The PDK used here is IHP SG13G2 with a modified .lib file: the timing, capacitance and power values were changed, while the .lef, .gds and wire RC files are unchanged. All results below are for the modified .lib, and differ from what the original PDK gives.

--- config.mk ---
export PLATFORM = ihp-sg13g2
export DESIGN_NAME = uart_tx_fifo_flat
export DESIGN_NICKNAME = d
export VERILOG_FILES = /design/src/rtl/uart_tx_fifo_if.sv /design/src/rtl/uart_tx_fifo.sv /design/src/flat_wrapper.sv
export SDC_FILE = /design/constraint.sdc
export NUM_CORES = 1
export LEC_CHECK = 0
export ABC_AREA = 1
export BUFFER_PORTS_ARGS = -buffer_cell sg13g2_buf_2
export CORE_ASPECT_RATIO = 0.8
export CORE_UTILIZATION = 35
export CTS_CLUSTER_SIZE = 7
export DETAILED_ROUTE_END_ITERATION = 10
export LIB_FILES = /design/modified/sg13g2_stdcell_typ_1p20V_25C.lib
export PLACE_DENSITY = 0.62
export SLEW_MARGIN = 0
export SYNTH_ARGS = -nofsm -noshare
export SYNTH_HDL_FRONTEND = slang
export SYNTH_SLANG_ARGS = --single-unit
--- constraint.sdc ---
create_clock -name clock -period 1.4 [get_ports clock]
set_input_delay 0.42 -clock clock [delete_from_list [all_inputs] [get_ports clock]]
set_output_delay 0.42 -clock clock [all_outputs]
set_load 0.05 [all_outputs]
--- src/rtl/uart_tx_fifo_if.sv ---
// uart_tx_fifo_if: single-cycle request / registered response peripheral bus used by uart_tx_fifo.
interface uart_tx_fifo_if;
    logic        mem_valid;
    logic        mem_addr;
    logic [3:0]  mem_wstrb;
    logic [31:0] mem_wdata;
    logic [31:0] mem_rdata;
    logic        mem_ready;
    logic        mem_error;
    modport master (output mem_valid, mem_addr, mem_wstrb, mem_wdata, input mem_rdata, mem_ready, mem_error);
    modport slave (input mem_valid, mem_addr, mem_wstrb, mem_wdata, output mem_rdata, mem_ready, mem_error);
endinterface

--- src/rtl/uart_tx_fifo.sv ---
// uart_tx_fifo: FIFO-buffered UART transmitter behind a DATA/STATUS register pair.
// Define UART_TX_PARITY_EN to insert a parity bit between the data bits and the stop bits.
module uart_tx_fifo #(
    parameter int CLOCK_DIV  = 868,
    parameter int DATA_BITS  = 8,
    parameter int STOP_BITS  = 1,
    parameter int FIFO_DEPTH = 16
) (
    input  logic          clock,
    input  logic          reset,
    uart_tx_fifo_if.slave bus,
    output logic          tx
);
    localparam int AW = $clog2(FIFO_DEPTH);
    localparam int CW = $clog2(CLOCK_DIV);
    localparam int BW = $clog2(DATA_BITS);
`ifdef UART_TX_PARITY_EN
    typedef enum logic [2:0] {IDLE, START, DATA, PARITY, STOP} state_t;
    localparam state_t POST_DATA = PARITY;
`else
    typedef enum logic [1:0] {IDLE, START, DATA, STOP} state_t;
    localparam state_t POST_DATA = STOP;
`endif
    state_t state, state_d;
    logic [DATA_BITS-1:0] mem [FIFO_DEPTH];
    logic [DATA_BITS-1:0] shift, head;
    logic [AW:0] wptr, rptr, count;
    logic [CW-1:0] baud_cnt;
    logic [BW-1:0] bit_idx;
    logic [31:0] status;
    logic parity_odd, empty, full, wr, push, pop, bit_end, last_data, last_stop, tx_d;
    logic unused_wdata;
`ifdef UART_TX_PARITY_EN
    logic par;
`endif
    assign empty = wptr == rptr;
    assign full = (wptr[AW] != rptr[AW]) && (wptr[AW-1:0] == rptr[AW-1:0]);
    assign count = wptr - rptr;
    assign head = mem[rptr[AW-1:0]];
    assign wr = |bus.mem_wstrb;
    assign push = bus.mem_valid && wr && !bus.mem_addr && !full;
    assign bit_end = baud_cnt == CW'(CLOCK_DIV - 1);
    assign last_data = bit_end && bit_idx == BW'(DATA_BITS - 1);
    assign last_stop = bit_end && bit_idx == BW'(STOP_BITS - 1);
    assign status = {16'h0, 8'(count), 4'h0, parity_odd, state != IDLE, full, empty};
    assign unused_wdata = ^bus.mem_wdata[31:DATA_BITS];
    // tx is registered from the current state, so the line trails the FSM by one cycle
    always_comb begin
        state_d = state;
        pop = 1'b0;
        tx_d = 1'b1;
        case (state)
            IDLE: begin
                pop = !empty;
                state_d = empty ? IDLE : START;
            end
            START: begin
                tx_d = 1'b0;
                state_d = bit_end ? DATA : START;
            end
            DATA: begin
                tx_d = shift[0];
                state_d = last_data ? POST_DATA : DATA;
            end
`ifdef UART_TX_PARITY_EN
            PARITY: begin
                tx_d = par ^ parity_odd;
                state_d = bit_end ? STOP : PARITY;
            end
`endif
            STOP: begin
                pop = last_stop && !empty;
                state_d = !last_stop ? STOP : empty ? IDLE : START;
            end
            default: state_d = IDLE;
        endcase
    end
    always_ff @(posedge clock) begin
        if (push) mem[wptr[AW-1:0]] <= bus.mem_wdata[DATA_BITS-1:0];
    end
    always_ff @(posedge clock) begin
        if (reset) begin
            state <= IDLE;
            wptr <= '0;
            rptr <= '0;
            baud_cnt <= '0;
            bit_idx <= '0;
            shift <= '0;
            tx <= 1'b1;
            parity_odd <= 1'b0;
            bus.mem_ready <= 1'b0;
            bus.mem_error <= 1'b0;
            bus.mem_rdata <= '0;
        end else begin
            state <= state_d;
            wptr <= wptr + (AW + 1)'(push);
            rptr <= rptr + (AW + 1)'(pop);
            baud_cnt <= (state == IDLE || bit_end) ? '0 : baud_cnt + CW'(1);
            bit_idx <= (state_d != state) ? '0 : bit_idx + BW'(bit_end);
            shift <= pop ? head : (state == DATA && bit_end) ? shift >> 1 : shift;
            tx <= tx_d;
            if (bus.mem_valid && bus.mem_addr && wr) parity_odd <= bus.mem_wdata[0];
            bus.mem_ready <= bus.mem_valid;
            bus.mem_error <= bus.mem_valid && !bus.mem_addr && (!wr || full);
            bus.mem_rdata <= (bus.mem_valid && bus.mem_addr && !wr) ? status : '0;
        end
    end
`ifdef UART_TX_PARITY_EN
    always_ff @(posedge clock) begin
        if (reset) par <= 1'b0;
        else if (pop) par <= ^head;
    end
`endif
endmodule

--- src/flat_wrapper.sv ---
// flat-port wrapper written by rule: the top's interface ports become plain ports
module uart_tx_fifo_flat 
#(
    parameter int CLOCK_DIV  = 868,
    parameter int DATA_BITS  = 8,
    parameter int STOP_BITS  = 1,
    parameter int FIFO_DEPTH = 16
)
  (clock, reset, tx, bus_mem_valid, bus_mem_addr, bus_mem_wstrb, bus_mem_wdata, bus_mem_rdata, bus_mem_ready, bus_mem_error);
  uart_tx_fifo_if bus_i ();
  input  logic clock;
  input  logic reset;
  output logic tx;
  input wire logic [$bits(bus_i.mem_valid)-1:0] bus_mem_valid;
  input wire logic [$bits(bus_i.mem_addr)-1:0] bus_mem_addr;
  input wire logic [$bits(bus_i.mem_wstrb)-1:0] bus_mem_wstrb;
  input wire logic [$bits(bus_i.mem_wdata)-1:0] bus_mem_wdata;
  output wire logic [$bits(bus_i.mem_rdata)-1:0] bus_mem_rdata;
  output wire logic [$bits(bus_i.mem_ready)-1:0] bus_mem_ready;
  output wire logic [$bits(bus_i.mem_error)-1:0] bus_mem_error;
  assign bus_i.mem_valid = bus_mem_valid;
  assign bus_i.mem_addr = bus_mem_addr;
  assign bus_i.mem_wstrb = bus_mem_wstrb;
  assign bus_i.mem_wdata = bus_mem_wdata;
  assign bus_mem_rdata = bus_i.mem_rdata;
  assign bus_mem_ready = bus_i.mem_ready;
  assign bus_mem_error = bus_i.mem_error;
  uart_tx_fifo #(.CLOCK_DIV(CLOCK_DIV), .DATA_BITS(DATA_BITS), .STOP_BITS(STOP_BITS), .FIFO_DEPTH(FIFO_DEPTH)) u_core (.clock(clock), .reset(reset), .bus(bus_i), .tx(tx));
endmodule
--- ihp-sg13g2_excerpts/config.mk ---
# Some lines of ihp-sg13g2/config.mk
# A value set with ?= is a default, which the design's own settings replace.
export DONT_USE_CELLS += \
sg13g2_lgcp_1 \
sg13g2_sighold \
sg13g2_slgcp_1 \
sg13g2_dfrbp_2
export CORE_MARGIN ?= 17.5
export PLACE_DENSITY ?= 0.65
export MIN_ROUTING_LAYER    ?= Metal2
export MAX_ROUTING_LAYER    ?= Metal5
--- ihp-sg13g2_excerpts/tech.lef ---
# Some lines of ihp-sg13g2/lef/sg13g2_tech.lef
LAYER Metal2
  TYPE ROUTING ;
  DIRECTION VERTICAL ;
  PITCH 0.48 ;
  WIDTH 0.20 ;
END Metal2
LAYER Metal3
  TYPE ROUTING ;
  DIRECTION HORIZONTAL ;
  PITCH 0.42 ;
  WIDTH 0.20 ;
END Metal3
LAYER Metal4
  TYPE ROUTING ;
  DIRECTION VERTICAL ;
  PITCH 0.48 ;
  WIDTH 0.20 ;
END Metal4
LAYER Metal5
  TYPE ROUTING ;
  DIRECTION HORIZONTAL ;
  PITCH 0.42 ;
  WIDTH 0.20 ;
END Metal5
# Some lines of ihp-sg13g2/lef/sg13g2_stdcell.lef
SITE CoreSite
  CLASS CORE ;
  SIZE 0.48 BY 3.78 ;
END CoreSite
--- ihp-sg13g2_excerpts/setRC.tcl ---
# Some lines of ihp-sg13g2/setRC.tcl
# Resistance in kohm and capacitance in pF, per um of wire. Final timing uses extracted values instead.
set_layer_rc -layer Metal2 -resistance 2.53519E-03 -capacitance 1.69121E-04
set_layer_rc -layer Metal3 -resistance 1.54329E-03 -capacitance 1.82832E-04
set_layer_rc -layer Metal4 -resistance 6.31424E-04 -capacitance 1.66454E-04
set_layer_rc -layer Metal5 -resistance 6.84051E-04 -capacitance 8.57431E-05
set_wire_rc -signal -resistance 2.07259E-03 -capacitance 1.73072E-04
set_wire_rc -clock -resistance 2.48603E-03 -capacitance 1.44812E-04
--- ihp-sg13g2_excerpts/modified/cells.lib ---
/* Modified .lib (not the original IHP SG13G2 values) */
/* Excerpt of the modified library that the flow read. Cells: for some kinds of gate, the type with
   the most total area after synthesis of the first run. It also covers part of the worst setup path
   after synthesis of the first run. Delay tables are given for some arcs of that path, cut to the
   rows and columns near its slews and loads. Of an arc's conditions, only those that set its delay
   on the path are kept. The other tables are samples, cut to their first index points. Everything
   else is left out. */
/* /design/modified/sg13g2_stdcell_typ_1p20V_25C.lib (modified) */
library (sg13g2_stdcell_typ_1p20V_25C) {
  delay_model : table_lookup;
  capacitive_load_unit (1,pf);
  leakage_power_unit : "1pW";
  time_unit : "1ns";
  voltage_unit : "1V";
  input_threshold_pct_fall : 50;
  input_threshold_pct_rise : 50;
  nom_voltage : 1.2;
  output_threshold_pct_fall : 50;
  output_threshold_pct_rise : 50;
  slew_lower_threshold_pct_fall : 20;
  slew_lower_threshold_pct_rise : 20;
  slew_upper_threshold_pct_fall : 80;
  slew_upper_threshold_pct_rise : 80;
  power_lut_template (POWER_7x7ds1) {
    variable_1 : input_transition_time;
    variable_2 : total_output_net_capacitance;
  }
  lu_table_template (TIMING_DELAY_7x7ds1) {
    variable_1 : input_net_transition;
    variable_2 : total_output_net_capacitance;
  }
  power_lut_template (passive_POWER_7x1ds1) {
    variable_1 : input_transition_time;
  }
  cell (sg13g2_a21oi_1) {
    area : 9.072;
    cell_leakage_power : 152.254;
    pin (Y) {
      direction : "output";
      function : "!((A1*A2)+B1)";
      max_capacitance : 0.3;
      internal_power () {
        related_pin : "B1";
        rise_power (POWER_7x7ds1) {
          index_1 ("0.0186, 0.0966, 0.174");
          index_2 ("0.001, 0.0234");
          values ( \
            "0.00242526, 0.00290915", \
            "0.00236097, 0.00264001", \
            "0.00252751, 0.00255723" \
          );
        }
      }
    }
    pin (A1) {
      direction : "input";
      capacitance : 0.00364684;
    }
    pin (A2) {
      direction : "input";
      capacitance : 0.00368988;
    }
    pin (B1) {
      direction : "input";
      capacitance : 0.00348273;
    }
  }
  cell (sg13g2_a21oi_2) {
    area : 14.5152;
    pin (Y) {
      direction : "output";
      function : "!((A1*A2)+B1)";
      max_capacitance : 0.6;
      timing () {
        related_pin : "B1";
        timing_sense : negative_unate;
        timing_type : combinational;
        when : "(A1 * !A2)";
        cell_rise (TIMING_DELAY_7x7ds1) {
          index_1 ("0.0186, 0.0966");
          index_2 ("0.001, 0.0468");
          values ( \
            "0.0221096, 0.0974589", \
            "0.0363299, 0.116839" \
          );
        }
      }
    }
    pin (A1) {
      direction : "input";
      capacitance : 0.00703378;
    }
    pin (A2) {
      direction : "input";
      capacitance : 0.00735714;
    }
    pin (B1) {
      direction : "input";
      capacitance : 0.00682453;
    }
  }
  cell (sg13g2_and2_1) {
    area : 9.072;
    cell_leakage_power : 246.322;
    pin (X) {
      direction : "output";
      function : "(A*B)";
      max_capacitance : 0.3;
      timing () {
        related_pin : "A";
        timing_sense : positive_unate;
        timing_type : combinational;
        cell_rise (TIMING_DELAY_7x7ds1) {
          index_1 ("0.0186, 0.0966, 0.174");
          index_2 ("0.001, 0.0234, 0.039");
          values ( \
            "0.0384525, 0.0783476, 0.103695", \
            "0.0571226, 0.0975821, 0.122886", \
            "0.0693744, 0.110313, 0.135748" \
          );
        }
      }
    }
    pin (A) {
      direction : "input";
      capacitance : 0.00259341;
    }
    pin (B) {
      direction : "input";
      capacitance : 0.00258684;
    }
  }
  cell (sg13g2_buf_8) {
    area : 23.5872;
    cell_leakage_power : 755.032;
    pin (X) {
      direction : "output";
      function : "A";
      max_capacitance : 2.4;
      timing () {
        related_pin : "A";
        timing_sense : positive_unate;
        timing_type : combinational;
        cell_fall (TIMING_DELAY_7x7ds1) {
          index_1 ("0.0186, 0.0966, 0.174");
          index_2 ("0.001, 0.1872");
          values ( \
            "0.0573671, 0.117011", \
            "0.0911802, 0.151925", \
            "0.113693, 0.176407" \
          );
        }
      }
    }
    pin (A) {
      direction : "input";
      capacitance : 0.00959367;
    }
  }
  cell (sg13g2_dfrbpq_1) {
    area : 48.9888;
    cell_leakage_power : 444.149;
    pin (Q) {
      direction : "output";
      function : "IQ";
      max_capacitance : 0.3;
      timing () {
        related_pin : "CLK";
        timing_sense : non_unate;
        timing_type : rising_edge;
        cell_rise (TIMING_DELAY_7x7ds1) {
          index_1 ("0.0186, 0.0966, 0.174");
          index_2 ("0.001, 0.0234");
          values ( \
            "0.104729, 0.148443", \
            "0.129902, 0.174", \
            "0.1471, 0.191118" \
          );
        }
      }
    }
    pin (CLK) {
      direction : "input";
      capacitance : 0.00329592;
      internal_power () {
        rise_power (passive_POWER_7x1ds1) {
          index_1 ("0.0186, 0.0966");
          values ( \
            "0.0149132, 0.0143917" \
          );
        }
      }
    }
    pin (D) {
      direction : "input";
      capacitance : 0.00168935;
    }
    pin (RESET_B) {
      direction : "input";
      capacitance : 0.00605313;
    }
    ff (IQ,IQN) {
      clear : "RESET_B'";
      clocked_on : "CLK";
      next_state : "D";
    }
  }
  cell (sg13g2_inv_1) {
    area : 5.4432;
    cell_leakage_power : 106.475;
    pin (Y) {
      direction : "output";
      function : "!(A)";
      max_capacitance : 0.3;
      timing () {
        related_pin : "A";
        timing_sense : negative_unate;
        timing_type : combinational;
        cell_rise (TIMING_DELAY_7x7ds1) {
          index_1 ("0.0186, 0.0966");
          index_2 ("0.001, 0.0234");
          values ( \
            "0.0170687, 0.0704644", \
            "0.0330617, 0.105725" \
          );
        }
      }
    }
    pin (A) {
      direction : "input";
      capacitance : 0.00252336;
    }
  }
  cell (sg13g2_mux2_1) {
    area : 18.144;
    cell_leakage_power : 436.02;
    pin (X) {
      direction : "output";
      function : "(!S*A0)+(S*A1)";
      max_capacitance : 0.3;
      timing () {
        related_pin : "A0";
        timing_sense : positive_unate;
        timing_type : combinational;
        cell_rise (TIMING_DELAY_7x7ds1) {
          index_1 ("0.0186, 0.0966");
          index_2 ("0.001, 0.0234, 0.039");
          values ( \
            "0.0544337, 0.103091, 0.133675", \
            "0.0789026, 0.127789, 0.15844" \
          );
        }
      }
    }
    pin (A0) {
      direction : "input";
      capacitance : 0.00339227;
    }
    pin (A1) {
      direction : "input";
      capacitance : 0.00351922;
    }
    pin (S) {
      direction : "input";
      capacitance : 0.00616138;
    }
  }
  cell (sg13g2_nand2_1) {
    area : 7.2576;
    cell_leakage_power : 125.118;
    pin (Y) {
      direction : "output";
      function : "!(A*B)";
      max_capacitance : 0.3;
      timing () {
        related_pin : "A";
        timing_sense : negative_unate;
        timing_type : combinational;
        cell_fall (TIMING_DELAY_7x7ds1) {
          index_1 ("0.0186, 0.0966");
          index_2 ("0.001, 0.0234");
          values ( \
            "0.0250239, 0.103038", \
            "0.0439329, 0.137447" \
          );
        }
      }
    }
    pin (A) {
      direction : "input";
      capacitance : 0.00245304;
    }
    pin (B) {
      direction : "input";
      capacitance : 0.0025314;
    }
  }
  cell (sg13g2_nand2_2) {
    area : 10.8864;
    pin (Y) {
      direction : "output";
      function : "!(A*B)";
      max_capacitance : 0.6;
      timing () {
        related_pin : "A";
        timing_sense : negative_unate;
        timing_type : combinational;
        cell_fall (TIMING_DELAY_7x7ds1) {
          index_1 ("0.0186, 0.0966");
          index_2 ("0.001, 0.0468");
          values ( \
            "0.02304, 0.106644", \
            "0.0403913, 0.141005" \
          );
        }
      }
    }
    pin (A) {
      direction : "input";
      capacitance : 0.00475288;
    }
    pin (B) {
      direction : "input";
      capacitance : 0.00485616;
    }
  }
  cell (sg13g2_nor2_1) {
    area : 7.2576;
    cell_leakage_power : 129.361;
    pin (Y) {
      direction : "output";
      function : "!(A+B)";
      max_capacitance : 0.3;
      internal_power () {
        related_pin : "B";
        rise_power (POWER_7x7ds1) {
          index_1 ("0.0186, 0.0966");
          index_2 ("0.001, 0.0234");
          values ( \
            "0.00270526, 0.00321125", \
            "0.00260423, 0.00290449" \
          );
        }
      }
    }
    pin (A) {
      direction : "input";
      capacitance : 0.00322312;
    }
    pin (B) {
      direction : "input";
      capacitance : 0.0030942;
    }
  }
  cell (sg13g2_nor3_2) {
    area : 16.3296;
    pin (Y) {
      direction : "output";
      function : "!(A+B+C)";
      max_capacitance : 0.6;
      timing () {
        related_pin : "C";
        timing_sense : negative_unate;
        timing_type : combinational;
        cell_rise (TIMING_DELAY_7x7ds1) {
          index_1 ("0.0186, 0.0966");
          index_2 ("0.001, 0.0468, 0.078");
          values ( \
            "0.0263898, 0.14451, 0.222733", \
            "0.0396306, 0.161218, 0.23985" \
          );
        }
      }
    }
    pin (A) {
      direction : "input";
      capacitance : 0.00610527;
    }
    pin (B) {
      direction : "input";
      capacitance : 0.00609691;
    }
    pin (C) {
      direction : "input";
      capacitance : 0.00590616;
    }
  }
  cell (sg13g2_o21ai_1) {
    area : 9.072;
    cell_leakage_power : 164.632;
    pin (Y) {
      direction : "output";
      function : "!((A1+A2)*B1)";
      max_capacitance : 0.3;
      timing () {
        related_pin : "A1";
        timing_sense : negative_unate;
        timing_type : combinational;
        cell_rise (TIMING_DELAY_7x7ds1) {
          index_1 ("0.0186, 0.0966");
          index_2 ("0.001, 0.0234");
          values ( \
            "0.0534732, 0.178902", \
            "0.0762786, 0.204826" \
          );
        }
      }
    }
    pin (A1) {
      direction : "input";
      capacitance : 0.00387728;
    }
    pin (A2) {
      direction : "input";
      capacitance : 0.00384169;
    }
    pin (B1) {
      direction : "input";
      capacitance : 0.00369107;
    }
  }
  cell (sg13g2_or2_1) {
    area : 9.072;
    cell_leakage_power : 205.662;
    pin (X) {
      direction : "output";
      function : "(A+B)";
      max_capacitance : 0.3;
      timing () {
        related_pin : "A";
        timing_sense : positive_unate;
        timing_type : combinational;
        cell_rise (TIMING_DELAY_7x7ds1) {
          index_1 ("0.0186, 0.0966, 0.174");
          index_2 ("0.001, 0.0234, 0.039");
          values ( \
            "0.0298744, 0.0648407, 0.0878602", \
            "0.0495711, 0.0848148, 0.107862", \
            "0.0622734, 0.0979779, 0.121004" \
          );
        }
      }
    }
    pin (A) {
      direction : "input";
      capacitance : 0.00212313;
    }
    pin (B) {
      direction : "input";
      capacitance : 0.00197552;
    }
  }
  cell (sg13g2_tiehi) {
    area : 7.2576;
    cell_leakage_power : 104.519;
    pin (L_HI) {
      direction : "output";
      function : "1";
    }
  }
  cell (sg13g2_xnor2_1) {
    area : 14.5152;
    cell_leakage_power : 194.767;
    pin (Y) {
      direction : "output";
      function : "!(A^B)";
      max_capacitance : 0.3;
      timing () {
        related_pin : "A";
        timing_sense : non_unate;
        timing_type : combinational;
        cell_rise (TIMING_DELAY_7x7ds1) {
          index_1 ("0.0186, 0.0966");
          index_2 ("0.001, 0.0234, 0.039");
          values ( \
            "0.0467806, 0.160317, 0.237658", \
            "0.0704665, 0.187981, 0.265636" \
          );
        }
      }
    }
    pin (A) {
      direction : "input";
      capacitance : 0.00607153;
    }
    pin (B) {
      direction : "input";
      capacitance : 0.00549537;
    }
  }
}
(results with the modified .lib)
; Cells and area after synthesis of the first run, for the excerpt's cell types
[synth_cells_by_type]
columns = lib_cell, n, area_um2
row1 = dfrbpq_1, 174, 8524.1
row2 = nor2_1, 236, 1712.8
row3 = a21oi_1, 178, 1614.8
row4 = buf_8, 19, 448.2
row5 = inv_1, 73, 397.4
row6 = a21oi_2, 22, 319.3
row7 = o21ai_1, 27, 244.9
row8 = nand2_1, 29, 210.5
row9 = nor3_2, 10, 163.3
row10 = mux2_1, 5, 90.7
row11 = xnor2_1, 6, 87.1
row12 = nand2_2, 4, 43.5
row13 = and2_1, 4, 36.3
row14 = or2_1, 1, 9.1
row15 = tiehi, 1, 7.3
row16 = other types (17), 205, 1955.4
row17 = total, 994, 15864.6

; Worst setup path after synthesis of the first run, arc by arc
; OpenSTA, ideal clock, no wires.
[synth_path_start]
path_kind = input-to-reg
input_arrival_ns = 0.4200
[synth_arcs]
columns = lib_cell, arc, edge_in_out, input_slew_ns, load_cap_pF, arc_delay_ns
row1 = inv_1, A -> Y, fall -> rise, 0.0000, 0.0088, 0.0303
row2 = nand2_1, A -> Y, rise -> fall, 0.0333, 0.0155, 0.0810
row3 = nor2_2, A -> Y, fall -> rise, 0.0823, 0.0080, 0.0463
row4 = nand2_2, A -> Y, rise -> fall, 0.0322, 0.0094, 0.0420
row5 = buf_8, A -> X, fall -> fall, 0.0360, 0.0458, 0.0793
row6 = nor3_2, C -> Y, fall -> rise, 0.0301, 0.0288, 0.1003
row7 = buf_8, A -> X, rise -> rise, 0.1240, 0.0438, 0.1088
row8 = nor2_1, B -> Y, rise -> fall, 0.0359, 0.0066, 0.0234
row9 = a21oi_2, B1 -> Y, fall -> rise, 0.0187, 0.0017, 0.0232
[synth_capture]
arrival_ns = 0.9547
required_time_ns = 1.3218
slack_ns = 0.3670

(results with the modified .lib)
==> results.sh, run 1 <==
export IMPL_status="complete, but fails checks"
export IMPL_violations="fanout limit"
export IMPL_cts_setup_buffers=0
export IMPL_worstMarginPinSlew_ns=0.260
export IMPL_track_usage_pct=6.41
export IMPL_yosysTopAreaCell="dfrbpq_1"
export IMPL_antenna_left=0
export IMPL_max_cap_violations=0
export IMPL_relSlewSlack_pct=89.6
export IMPL_via_per_inst=5.32
export IMPL_fin_skew_ns=0.00747
export IMPL_hold_start="u_core.baud_cnt[0]$_SDFF_PP0_"
export IMPL_holdBufCountCts=0
export IMPL_crit_buf_inv=3
export IMPL_fp_dieH_um=225
export IMPL_vias=6870
export IMPL_wl_um=29200
export IMPL_syn_avg_cell_area_sq_um=16.0
export IMPL_worstReg2RegStart="u_core.rptr[2]$_SDFF_PP0_"
export IMPL_cp_common_cell="nor2_2"
export IMPL_netlist_area_sq_um=15900
export IMPL_ys_top_cells_by_area="dfrbpq_1, nor2_1, a21oi_1, nor3_1, buf_8"
export IMPL_grt_pass1_vias=7255
export IMPL_firstDrtPassIters=4
export IMPL_power_density_nw_per_um2=1030
export IMPL_reg2reg_to="u_core.mem[8][5]$_DFFE_PP_"
export IMPL_ctsRootBufferMaster="buf_8"
export IMPL_clk_insertion_delay_late_ns=0.35
export IMPL_timing_setup_tns_ns=0
export IMPL_endpoint_kind="register"
export IMPL_std_cell_rows=50
export IMPL_peakVddDrop_mv=12.5
export IMPL_drv_fanout=1
export IMPL_top_level_ports=75
export IMPL_final_cell_mix="nor2_1, a21oi_1, dfrbpq_1, tiehi, nor3_1"
export IMPL_clk_pin_slew_ns=0.03
export IMPL_cp_required_ns=1.67
export IMPL_overflow=0
export IMPL_initial_utilization_pct=35.3
export IMPL_dr_wl_metal3_um=13900
export IMPL_hold_depth=1
export IMPL_yosys_warnings=1
export IMPL_postSynthCellCount=994
export IMPL_cts_sinks=174
export IMPL_port_buffers=27
export IMPL_cts_tree="done"
export IMPL_design_core_area_sq_um=44900
export IMPL_routabilityCongestion=0.454
export IMPL_cts_htree_levels=5
export IMPL_ys_types=32
export IMPL_startpoint_type="register"
export IMPL_fin_hold_ws_ns=0.169
export IMPL_wl_metal4_um=509
export IMPL_stdcell_count=1292
export IMPL_fillers=2773
export IMPL_area_delta_synth_final_pct=19.2
export IMPL_ys_seq_area_share_pct=53.7
export IMPL_cts_buffers=49
export IMPL_ctsResizeCount=0
export IMPL_hp_class="reg2reg"
export IMPL_placed_cells=1229
export IMPL_finalSetupViolCount=0
export IMPL_drc_errors=0
export IMPL_final_common_cell="nor2_1"
export IMPL_critPathSlowestCell="dfrbpq_1"
export IMPL_critPathMaxFanout=8
export IMPL_finish_net_count=1320
export IMPL_grt_start_max_net_pins=17
export IMPL_hpwl_um=22200
export IMPL_ctsLongestPathBuffers=3
export IMPL_synth_top_area_share_pct=53.7
export IMPL_grt_pass1_wl_um=46500
export IMPL_drtIter0Drc=216
export IMPL_fin_crit_ns=1.18
export IMPL_wl_per_cell_um=22.6
export IMPL_reg2reg_slack_ns=0.22
export IMPL_antennaDiodeCount=0
export IMPL_cp_depth=13
export IMPL_max_stage_delay_ns=0.20
export IMPL_rsz0062_at_grt="no"
export IMPL_holdPathEnd="u_core.baud_cnt[0]$_SDFF_PP0_"
export IMPL_critical_path_top_delay_family="simple AND/OR/NAND/NOR gates"
export IMPL_synth_seq_cells=174
export IMPL_hold_violations=0
export IMPL_worstRegToRegCells=13
export IMPL_max_freq_mhz=846
export IMPL_drive_above_1_share_pct=12.9
export IMPL_die_width_um=273
export IMPL_cp_arrival_ns=1.45
export IMPL_path_cells="inv_4 > nor2_2 > nor2_1 > nand2_1 > nor3_2 > nor2_2 > inv_2 > nor2_2 > nand2_2 > nor3_2 > buf_1 > nor2_1 > a21oi_1"
export IMPL_wl_metal2_um=14800
export IMPL_p_leak_nw=2940
export IMPL_die_area_sq_um=61600
export IMPL_antenna_found_initial=0
export IMPL_slew_viol_final=0
export IMPL_path_class="reg2reg"
export IMPL_num_tap_cells=0
export IMPL_post_route_period_util_pct=84.5
==> metrics by stage <==
stage / utilization (%) / cell area, sq um / power (W) / setup WS [ns]
after floorplan: - / 17300 / 0.0114 / 0.367
after global placement: 38.5 / 17300 / 0.0119 / 0.112
after detailed placement: 38.5 / 17300 / 0.0119 / 0.0880
after CTS: 42.1 / 18900 / 0.0195 / 0.227
after global routing: 42.1 / 18900 / 0.0200 / 0.137
final: 42.1 / 18900 / 0.0194 / 0.217
==> logic make-up (layout without fill, tap and decap cells) <==
group / Yosys count / after routing / synth area share (%)
AO/OA/AOI/OAI: 242 / 242 / 14.8
flip-flops: 174 / 174 / 53.7
multiplexers: 5 / 5 / 0.572
AND/OR/NAND/NOR: 406 / 406 / 21.0
other: 2 / 197 / 0.0915
XOR/XNOR: 7 / 7 / 0.640
buffers and inverters: 158 / 261 / 9.18
==> where the power goes <==
group,internal [W],switching (W)
Clock,0.00573,0.00183
Combinational,0.000703,0.00123
Sequential,0.00976,0.000148
==> worst max-delay path by stage <==
stage	startpoint	endpoint	slack [ns]
after floorplan	bus_mem_addr	u_core.mem[0][6]$_DFFE_PP_	0.37
after global placement	bus_mem_addr	u_core.mem[8][1]$_DFFE_PP_	0.11
after detailed placement	bus_mem_addr	u_core.mem[8][5]$_DFFE_PP_	0.09
after CTS	u_core.rptr[2]$_SDFF_PP0_	u_core.mem[8][5]$_DFFE_PP_	0.23
after global routing	u_core.rptr[2]$_SDFF_PP0_	u_core.mem[8][5]$_DFFE_PP_	0.14
final	u_core.rptr[2]$_SDFF_PP0_	u_core.mem[8][5]$_DFFE_PP_	0.22
==> cells in the mapped netlist <==
| cell | instances |
|---|---|
| and2_1 | 4 |
| nor3_1 | 79 |
| a21oi_1 | 178 |
| buf_2 | 2 |
| nor4_1 | 4 |
| nand2b_1 | 2 |
| tiehi | 1 |
| buf_16 | 3 |
| nand2_1 | 29 |
| a21oi_2 | 22 |
| inv_8 | 1 |
| inv_2 | 2 |
| nor2_1 | 236 |
| nor2_2 | 21 |
| mux2_1 | 5 |
| inv_4 | 1 |
| xnor2_1 | 6 |
| nand3_1 | 6 |
| tielo | 1 |
| nor3_2 | 10 |
| dfrbpq_1 | 174 |
| o21ai_1 | 27 |
| inv_1 | 73 |
| a21o_1 | 2 |
| and3_1 | 1 |
| buf_1 | 57 |
| a22oi_1 | 13 |
| or2_1 | 1 |
| xor2_1 | 1 |
| nand2_2 | 4 |
| buf_8 | 19 |
| nor2b_1 | 9 |
==> worst reg2reg max path, stage delays in order, from the launching register on <==
cell and delay (ns):
dfrbpq_1 0.20, inv_4 0.08, nor2_2 0.04, nor2_1 0.03
nand2_1 0.05, nor3_2 0.03, nor2_2 0.03, inv_2 0.03
nor2_2 0.03, nand2_2 0.15, nor3_2 0.17, buf_1 0.17
nor2_1 0.03, a21oi_1 0.04
==> cell type report <==
class / instances / area, sq um / area share (%)
flip-flops and latches: 174 / 8520 / 45.1
multi-input cells: 660 / 5870 / 31.0
clock buffers: 63 / 1630 / 8.63
tie cells: 197 / 1430 / 7.56
repair buffers: 121 / 1010 / 5.36
inverters: 77 / 441 / 2.33
==> routing by layer <==
| layer | vias up | track usage [%] | part of all wire (%) |
|---|---|---|---|
| Metal5 | - | 0 | 0 |
| Metal4 | 0 | 0.0689 | 1.7 |
| Metal3 | 77 | 11.3 | 47 |
| Metal2 | 3012 | 14.5 | 51 |
| Metal1 | 3781 | - | - |
==> sequential cells by signal, summed over array words and instances, names as in the netlist <==
register,cells
u_core.bus.mem_rdata,9
u_core.tx,1
u_core.parity_odd,1
u_core.rptr,5
u_core.mem,128
u_core.wptr,5
u_core.bus.mem_error,1
u_core.bit_idx,3
u_core.baud_cnt,10
u_core.bus.mem_ready,1
u_core.shift,8
u_core.state,2
Power figures use the tool's default switching activity.
==> inputs of run 2 (changes only) <==
--- a/config.mk
+++ b/config.mk
@@ -5,14 +5,14 @@
 export SDC_FILE = /design/constraint.sdc
 export NUM_CORES = 1
 export LEC_CHECK = 0
-export ABC_AREA = 1
+export ABC_AREA = 0
 export BUFFER_PORTS_ARGS = -buffer_cell sg13g2_buf_2
 export CORE_ASPECT_RATIO = 0.8
 export CORE_UTILIZATION = 35
 export CTS_CLUSTER_SIZE = 7
 export DETAILED_ROUTE_END_ITERATION = 10
 export LIB_FILES = /design/modified/sg13g2_stdcell_typ_1p20V_25C.lib
-export PLACE_DENSITY = 0.62
+export PLACE_DENSITY = 0.63
 export SLEW_MARGIN = 0
 export SYNTH_ARGS = -nofsm -noshare
 export SYNTH_HDL_FRONTEND = slang
==> constraint.sdc (replaced) <==
create_clock -name clock -period 1.1 [get_ports clock]
set_input_delay 0.33 -clock clock [delete_from_list [all_inputs] [get_ports clock]]
set_output_delay 0.33 -clock clock [all_outputs]
set_load 0.05 [all_outputs]
(results with the modified .lib)
==> run 2 against run 1 <==
Against the previous run: sequential share of layout area is essentially flat; the flow still finishes with violations (fanout limit); non-clock buffer count grew 2; global-route usage shrank 0.50 points; clock skew is essentially flat; sequential power grew 27%; combinational power grew 31%; register-to-register slack lost 0.13 ns; clock power grew 27%; first-iteration DRC count shrank 13%; synthesized area shrank 3.0%.
==> results.sh, run 2 <==
export IMPL_fp_dieH_um=223
export IMPL_area_delta_synth_final_pct=22.9
export IMPL_hold_violations=0
export IMPL_initial_utilization_pct=35.6
export IMPL_worstRegToRegCells=8
export IMPL_fin_area_sq_um=18900
export IMPL_antennaDiodeCount=0
export IMPL_ys_seq_area_share_pct=55.4
export IMPL_cp_required_ns=1.37
export IMPL_final_cell_mix="dfrbpq_1, tiehi, mux2_1"
export IMPL_drv_fanout=1
export IMPL_grt_pass1_vias=5871
export IMPL_yosys_warnings=1
export IMPL_die_area_sq_um=60000
export IMPL_post_dp_cell_area_sq_um=17300
export IMPL_drive_above_1_share_pct=14.1
export IMPL_peakVddDrop_mv=29.4
export IMPL_slew_viol_final=0
export IMPL_yosysTopAreaCell="dfrbpq_1"
export IMPL_total_power_w=0.0247
export IMPL_max_cap_violations=0
export IMPL_ys_types=35
export IMPL_cts_setup_buffers=0
export IMPL_synth_xor_area_share_pct=3.02
export IMPL_drc_errors=0
export IMPL_track_usage_pct=5.91
export IMPL_critPathMaxFanout=8
export IMPL_synth_ff_type="dfrbpq_1"
export IMPL_synthMuxAreaShare_pct=23.8
export IMPL_worstReg2RegStart="u_core.wptr[1]$_SDFF_PP0_"
export IMPL_num_tap_cells=0
export IMPL_max_stage_delay_ns=0.15
export IMPL_worstMarginPinSlew_ns=0.298
export IMPL_cts_htree_levels=5
export IMPL_synth_top_cells_by_count="dfrbpq_1, mux2_1, buf_1, nor2_1, mux4_1"
export IMPL_routabilityCongestion=0.457
export IMPL_finish_net_count=998
export IMPL_holdBufCountCts=0
export IMPL_die_width_um=269
export IMPL_grt_pass1_wl_um=40200
export IMPL_port_buffers=27
export IMPL_finalSetupViolCount=0
export IMPL_fin_skew_ns=0.00790
export IMPL_netlist_area_sq_um=15400
export IMPL_hp_class="in2reg"
export IMPL_overflow=0
export IMPL_status="complete, but fails checks"
export IMPL_grt_start_max_net_pins=17
export IMPL_clk_pin_slew_ns=0.03
export IMPL_synth_compound_area_share_pct=2.58
export IMPL_wl_um=26500
export IMPL_synth_top_area_share_pct=55.4
export IMPL_via_per_inst=5.48
export IMPL_cts_tree="done"
export IMPL_reg2reg_slack_ns=0.09
export IMPL_path_cells="xnor2_1 > and4_1 > a21oi_2 > nand3_1 > buf_4 > nor2_1 > buf_8 > mux2_1"
export IMPL_synth_seq_cells=174
export IMPL_startpoint_type="register"
export IMPL_hpwl_um=19100
export IMPL_antenna_found_initial=0
export IMPL_design_core_area_sq_um=43300
export IMPL_violations="fanout limit"
export IMPL_ctsResizeCount=0
export IMPL_relSlewSlack_pct=88.1
export IMPL_reg2reg_to="u_core.mem[7][7]$_DFFE_PP_"
export IMPL_drtIter0Drc=187
export IMPL_ctsLongestPathBuffers=3
export IMPL_post_route_period_util_pct=91.7
export IMPL_firstDrtPassIters=4
export IMPL_largest_reg_flops=128
export IMPL_postSynthCellCount=671
export IMPL_hold_start="reset"
export IMPL_fin_crit_ns=1.01
export IMPL_path_class="reg2reg"
export IMPL_rsz0062_at_grt="no"
export IMPL_synth_comb_area_leader="multiplexers"
export IMPL_synthSimpleGateAreaFrac_pct=9.29
export IMPL_power_density_nw_per_um2=1310
export IMPL_cts_buffers=49
export IMPL_fin_hold_ws_ns=0.129
export IMPL_max_freq_mhz=992
export IMPL_vias=5317
export IMPL_wl_per_cell_um=27.3
export IMPL_cp_arrival_ns=1.28
export IMPL_startpoint="u_core.wptr[1]$_SDFF_PP0_"
export IMPL_std_cell_rows=49
export IMPL_p_leak_nw=2810
export IMPL_cts_sinks=174
export IMPL_ys_top_cells_by_area="dfrbpq_1, mux2_1, mux4_1, buf_1, nor2_1"
export IMPL_critPathSlowestCell="dfrbpq_1"
export IMPL_clk_insertion_delay_late_ns=0.35
export IMPL_ctsRootBufferMaster="buf_8"
export IMPL_antenna_left=0
export IMPL_synth_most_common_cell="dfrbpq_1"
export IMPL_top_level_ports=75
export IMPL_syn_avg_cell_area_sq_um=22.9
export IMPL_crit_end="u_core.mem[7][7]$_DFFE_PP_"
export IMPL_endpoint_kind="register"
==> run 2: cell count changes after synthesis, moves of 19 or more <==
cell and change:
nor2_1 -184, a21oi_2 -21, nor3_1 -67, inv_1 -61
mux4_1 +31, o21ai_1 -19, nor2_2 -20, a21oi_1 -168
mux2_1 +132
==> run 2: cell families after synthesis <==
kind of cell | count (synthesis)
AO/OA/AOI/OAI | 38
buffers and inverters | 94
multiplexers | 168
other | 2
flip-flops | 174
XOR/XNOR | 32
AND/OR/NAND/NOR | 163
==> run 2: report_power, final <==
group	internal [W]	switching, W	total, W
sequential	0.0124	0.000182	0.0126
combinational	0.00143	0.00109	0.00252
clock	0.00730	0.00229	0.00959
total	0.0211	0.00357	0.0247
==> run 2: stage by stage <==
stage	TNS (ns)	cells	worst slack, ns	util, %
after floorplan	0	866	0.124	-
after global placement	-2.29	904	-0.0527	39.9
after detailed placement	-4.07	904	-0.0699	39.9
after CTS	0	967	0.0663	43.6
after global routing	0	970	0.00294	43.7
final	0	970	0.0918	43.7
==> run 2: cell type report <==
type	count	area, sq um
Sequential cell	174	8520
Multi-Input combinational cell	401	5960
Inverter	12	65.3
Tie cell	197	1430
Timing Repair Buffer	123	1310
Clock buffer	63	1630
Fill cell	2516	24400
==> run 2: worst min path at each step <==
stage	endpoint	slack, ns	depth (start not counted)
4_1_cts	u_core.state[0]$_SDFF_PP0_	0.1	2
5_1_grt	u_core.state[0]$_SDFF_PP0_	0.11	2
2_1_floorplan	u_core.bus.mem_rdata[3]$_SDFF_PP0_	0.17	2
6_report	u_core.state[0]$_SDFF_PP0_	0.13	2
3_3_place_gp	u_core.bus.mem_rdata[3]$_SDFF_PP0_	0.17	2
3_5_place_dp	u_core.bus.mem_rdata[3]$_SDFF_PP0_	0.17	2
==> run 2: layer usage <==
layer   part of all wire [%]  GRT usage (%)  vias to the layer above  routed length, um
Metal3                    50           10.8                       46              13300
Metal1                     -              -                     2907                  -
Metal5                     0              0                        -                  0
Metal2                    48           13.1                     2364              12800
Metal4                   1.2              0                        0                322
==> run 2: critical path: cells and delay by family, from the launching register on <==
family | cells | cell delay (ns)
and+or+nand+nor | 3 | 0.27
buffers and inverters | 2 | 0.20
DFF | 1 | 0.15
xor gates and xnor gates | 1 | 0.11
muxes | 1 | 0.11
AOI/OAI and AO/OA | 1 | 0.08
==> inputs of run 3 (changes only) <==
--- a/config.mk
+++ b/config.mk
@@ -12,7 +12,7 @@
 export CTS_CLUSTER_SIZE = 7
 export DETAILED_ROUTE_END_ITERATION = 10
 export LIB_FILES = /design/modified/sg13g2_stdcell_typ_1p20V_25C.lib
-export PLACE_DENSITY = 0.63
+export PLACE_DENSITY = 0.65
 export SLEW_MARGIN = 0
 export SYNTH_ARGS = -nofsm -noshare
 export SYNTH_HDL_FRONTEND = slang
==> constraint.sdc (replaced) <==
create_clock -name clock -period 0.8 [get_ports clock]
set_input_delay 0.24 -clock clock [delete_from_list [all_inputs] [get_ports clock]]
set_output_delay 0.24 -clock clock [all_outputs]
set_load 0.05 [all_outputs]
(results with the modified .lib)
==> run 3 against run 2 <==
Against the previous run: the flow finishes with violations (fanout limit, setup timing); die area is the same; worst hold slack lost 0.080 ns; clock-buffer cell count stayed put; sequential cell count unchanged; clock power increased by 38%; critical path type unchanged; critical endpoint is now u_core.mem[14][3]$_DFFE_PP_.
==> results.sh, run 3 (synthesized netlist as in run 2, its figures left out) <==
export IMPL_endpoint_kind="register"
export IMPL_initial_utilization_pct=35.6
export IMPL_overflow=0
export IMPL_drive_above_1_share_pct=21.0
export IMPL_p_seq_share_pct=49.8
export IMPL_peakVddDrop_mv=18.0
export IMPL_critPathMaxFanout=5
export IMPL_finish_net_count=1052
export IMPL_grt_pass1_vias=6036
export IMPL_finalSetupViolCount=141
export IMPL_fin_skew_ns=0.00901
export IMPL_p_leak_nw=2720
export IMPL_grt_start_max_net_pins=17
export IMPL_wl_um=26300
export IMPL_track_usage_pct=5.96
export IMPL_layout_setup_ws_ns=-0.0934
export IMPL_comb_power_share_pct=12.1
export IMPL_routabilityCongestion=0.459
export IMPL_antennaDiodeCount=0
export IMPL_num_tap_cells=0
export IMPL_clk_insertion_delay_late_ns=0.35
export IMPL_largest_reg_flops=128
export IMPL_startpoint_type="register"
export IMPL_drc_errors=0
export IMPL_drtIter0Drc=223
export IMPL_cp_arrival_ns=1.17
export IMPL_design_core_area_sq_um=43300
export IMPL_antenna_left=0
export IMPL_top_level_ports=75
export IMPL_path_class="reg2reg"
export IMPL_area_delta_synth_final_pct=30.7
export IMPL_drv_fanout=1
export IMPL_final_cell_mix="tiehi, dfrbpq_1, mux2_1"
export IMPL_max_freq_mhz=1120
export IMPL_post_route_period_util_pct=112
export IMPL_slew_viol_final=0
export IMPL_std_cell_rows=49
export IMPL_die_width_um=269
export IMPL_ctsRootBufferMaster="buf_8"
export IMPL_stdcell_count=1024
export IMPL_rsz0062_at_grt="yes"
export IMPL_cts_buffers=49
export IMPL_hp_class="in2reg"
export IMPL_max_cap_violations=0
export IMPL_worstMarginPinSlew_ns=0.189
export IMPL_power_density_nw_per_um2=1730
export IMPL_cts_htree_levels=5
export IMPL_port_buffers=27
export IMPL_via_per_inst=5.38
export IMPL_placed_cells=951
export IMPL_antenna_found_initial=0
export IMPL_clk_pin_slew_ns=0.03
export IMPL_pwr_share_clk_pct=38.1
export IMPL_fp_dieH_um=223
export IMPL_cp_required_ns=1.07
export IMPL_cts_sinks=174
export IMPL_pre_cts_ws_ns=-0.247
export IMPL_hpwl_um=19100
export IMPL_p_sw_share_pct=14.6
export IMPL_final_core_util_pct=46.5
export IMPL_firstDrtPassIters=4
export IMPL_final_common_cell="tiehi"
export IMPL_cts_tree="done"
export IMPL_status="complete, but fails checks"
export IMPL_ctsLongestPathBuffers=3
export IMPL_p_int_w=0.0296
export IMPL_wl_per_cell_um=25.7
export IMPL_fin_crit_ns=0.893
export IMPL_p_sw_w=0.00508
export IMPL_hold_violations=0
export IMPL_vias=5512
export IMPL_relSlewSlack_pct=92.5
export IMPL_violations="fanout limit, setup timing"
export IMPL_grt_pass1_wl_um=40900
export IMPL_die_area_sq_um=60000
export IMPL_reg2reg_slack_ns=-0.09
run 3: cell count changes in the layout (fill, tap and decap cells not counted), moves of 7 or more:
cell / previous run / this run
buf_8: 49 / 84
buf_1: 52 / 68
dfrbpq_1: 174 / 163
dfrbpq_2: 0 / 11
nand2_1: 25 / 18
nand2_2: 0 / 7
run 3: worst paths after layout:
path / start / cells past startpoint / end
worst max-delay path: u_core.rptr[2]$_SDFF_PP0_ / 8 / u_core.mem[14][3]$_DFFE_PP_
worst min-delay path: bus_mem_wdata[5] / 2 / u_core.mem[6][5]$_DFFE_PP_
worst max register to register: u_core.rptr[2]$_SDFF_PP0_ / 8 / u_core.mem[14][3]$_DFFE_PP_
worst min register to register: u_core.parity_odd$_SDFFE_PP0P_ / 2 / u_core.bus.mem_rdata[3]$_SDFF_PP0_
run 3: cell type report:
type,count,area (sq um)
Tie cell,197,1430
Multi-Input combinational cell,401,6070
Fill cell,2389,23200
Clock buffer,63,1630
Sequential cell,174,8540
Inverter,12,68.9
Timing Repair Buffer,177,2380
run 3: layer usage:
metal | track usage, % | vias to the layer above | wire [um]
Metal5 | 0 | - | 0
Metal4 | 0 | 0 | 170
Metal3 | 10.9 | 37 | 13200
Metal2 | 13.2 | 2464 | 12900
Metal1 | - | 3011 | -
run 3: power groups by stage:
stage,clock network [W],logic [W],registers [W]
floorplan,0,0.00310,0.0173
global placement,0,0.00373,0.0174
detailed placement,0,0.00376,0.0174
CTS,0.0133,0.00404,0.0173
global route,0.0138,0.00451,0.0173
finish,0.0132,0.00420,0.0173
run 3: what timing repair did:
item                       CTS  global route
hold endpoints to repair     1             0
setup endpoints to repair  159           164
pin swaps                   11            13
hold buffers                 1             0
setup buffers                4             5
resized for setup           67            34
run 3: critical path, stage by stage, from the launching register on:
cell      delay, ns
dfrbpq_2       0.13
xnor2_1        0.09
and4_2         0.08
a21oi_2        0.07
nand3_1        0.07
buf_4          0.09
nor3_2         0.08
buf_8          0.10
mux2_1         0.11
run 3: through the flow:
step | hold slack, ns | setup TNS [ns] | area [sq um] | total power, W
after floorplan | 0.167 | -10.95 | 16900 | 0.0204
after global placement | 0.171 | -28.06 | 17800 | 0.0211
after detailed placement | 0.174 | -27.94 | 17800 | 0.0212
after CTS | 0.0388 | -8.64 | 19900 | 0.0347
after global routing | 0.0290 | -17.46 | 20100 | 0.0356
final | 0.0498 | -7.45 | 20100 | 0.0347
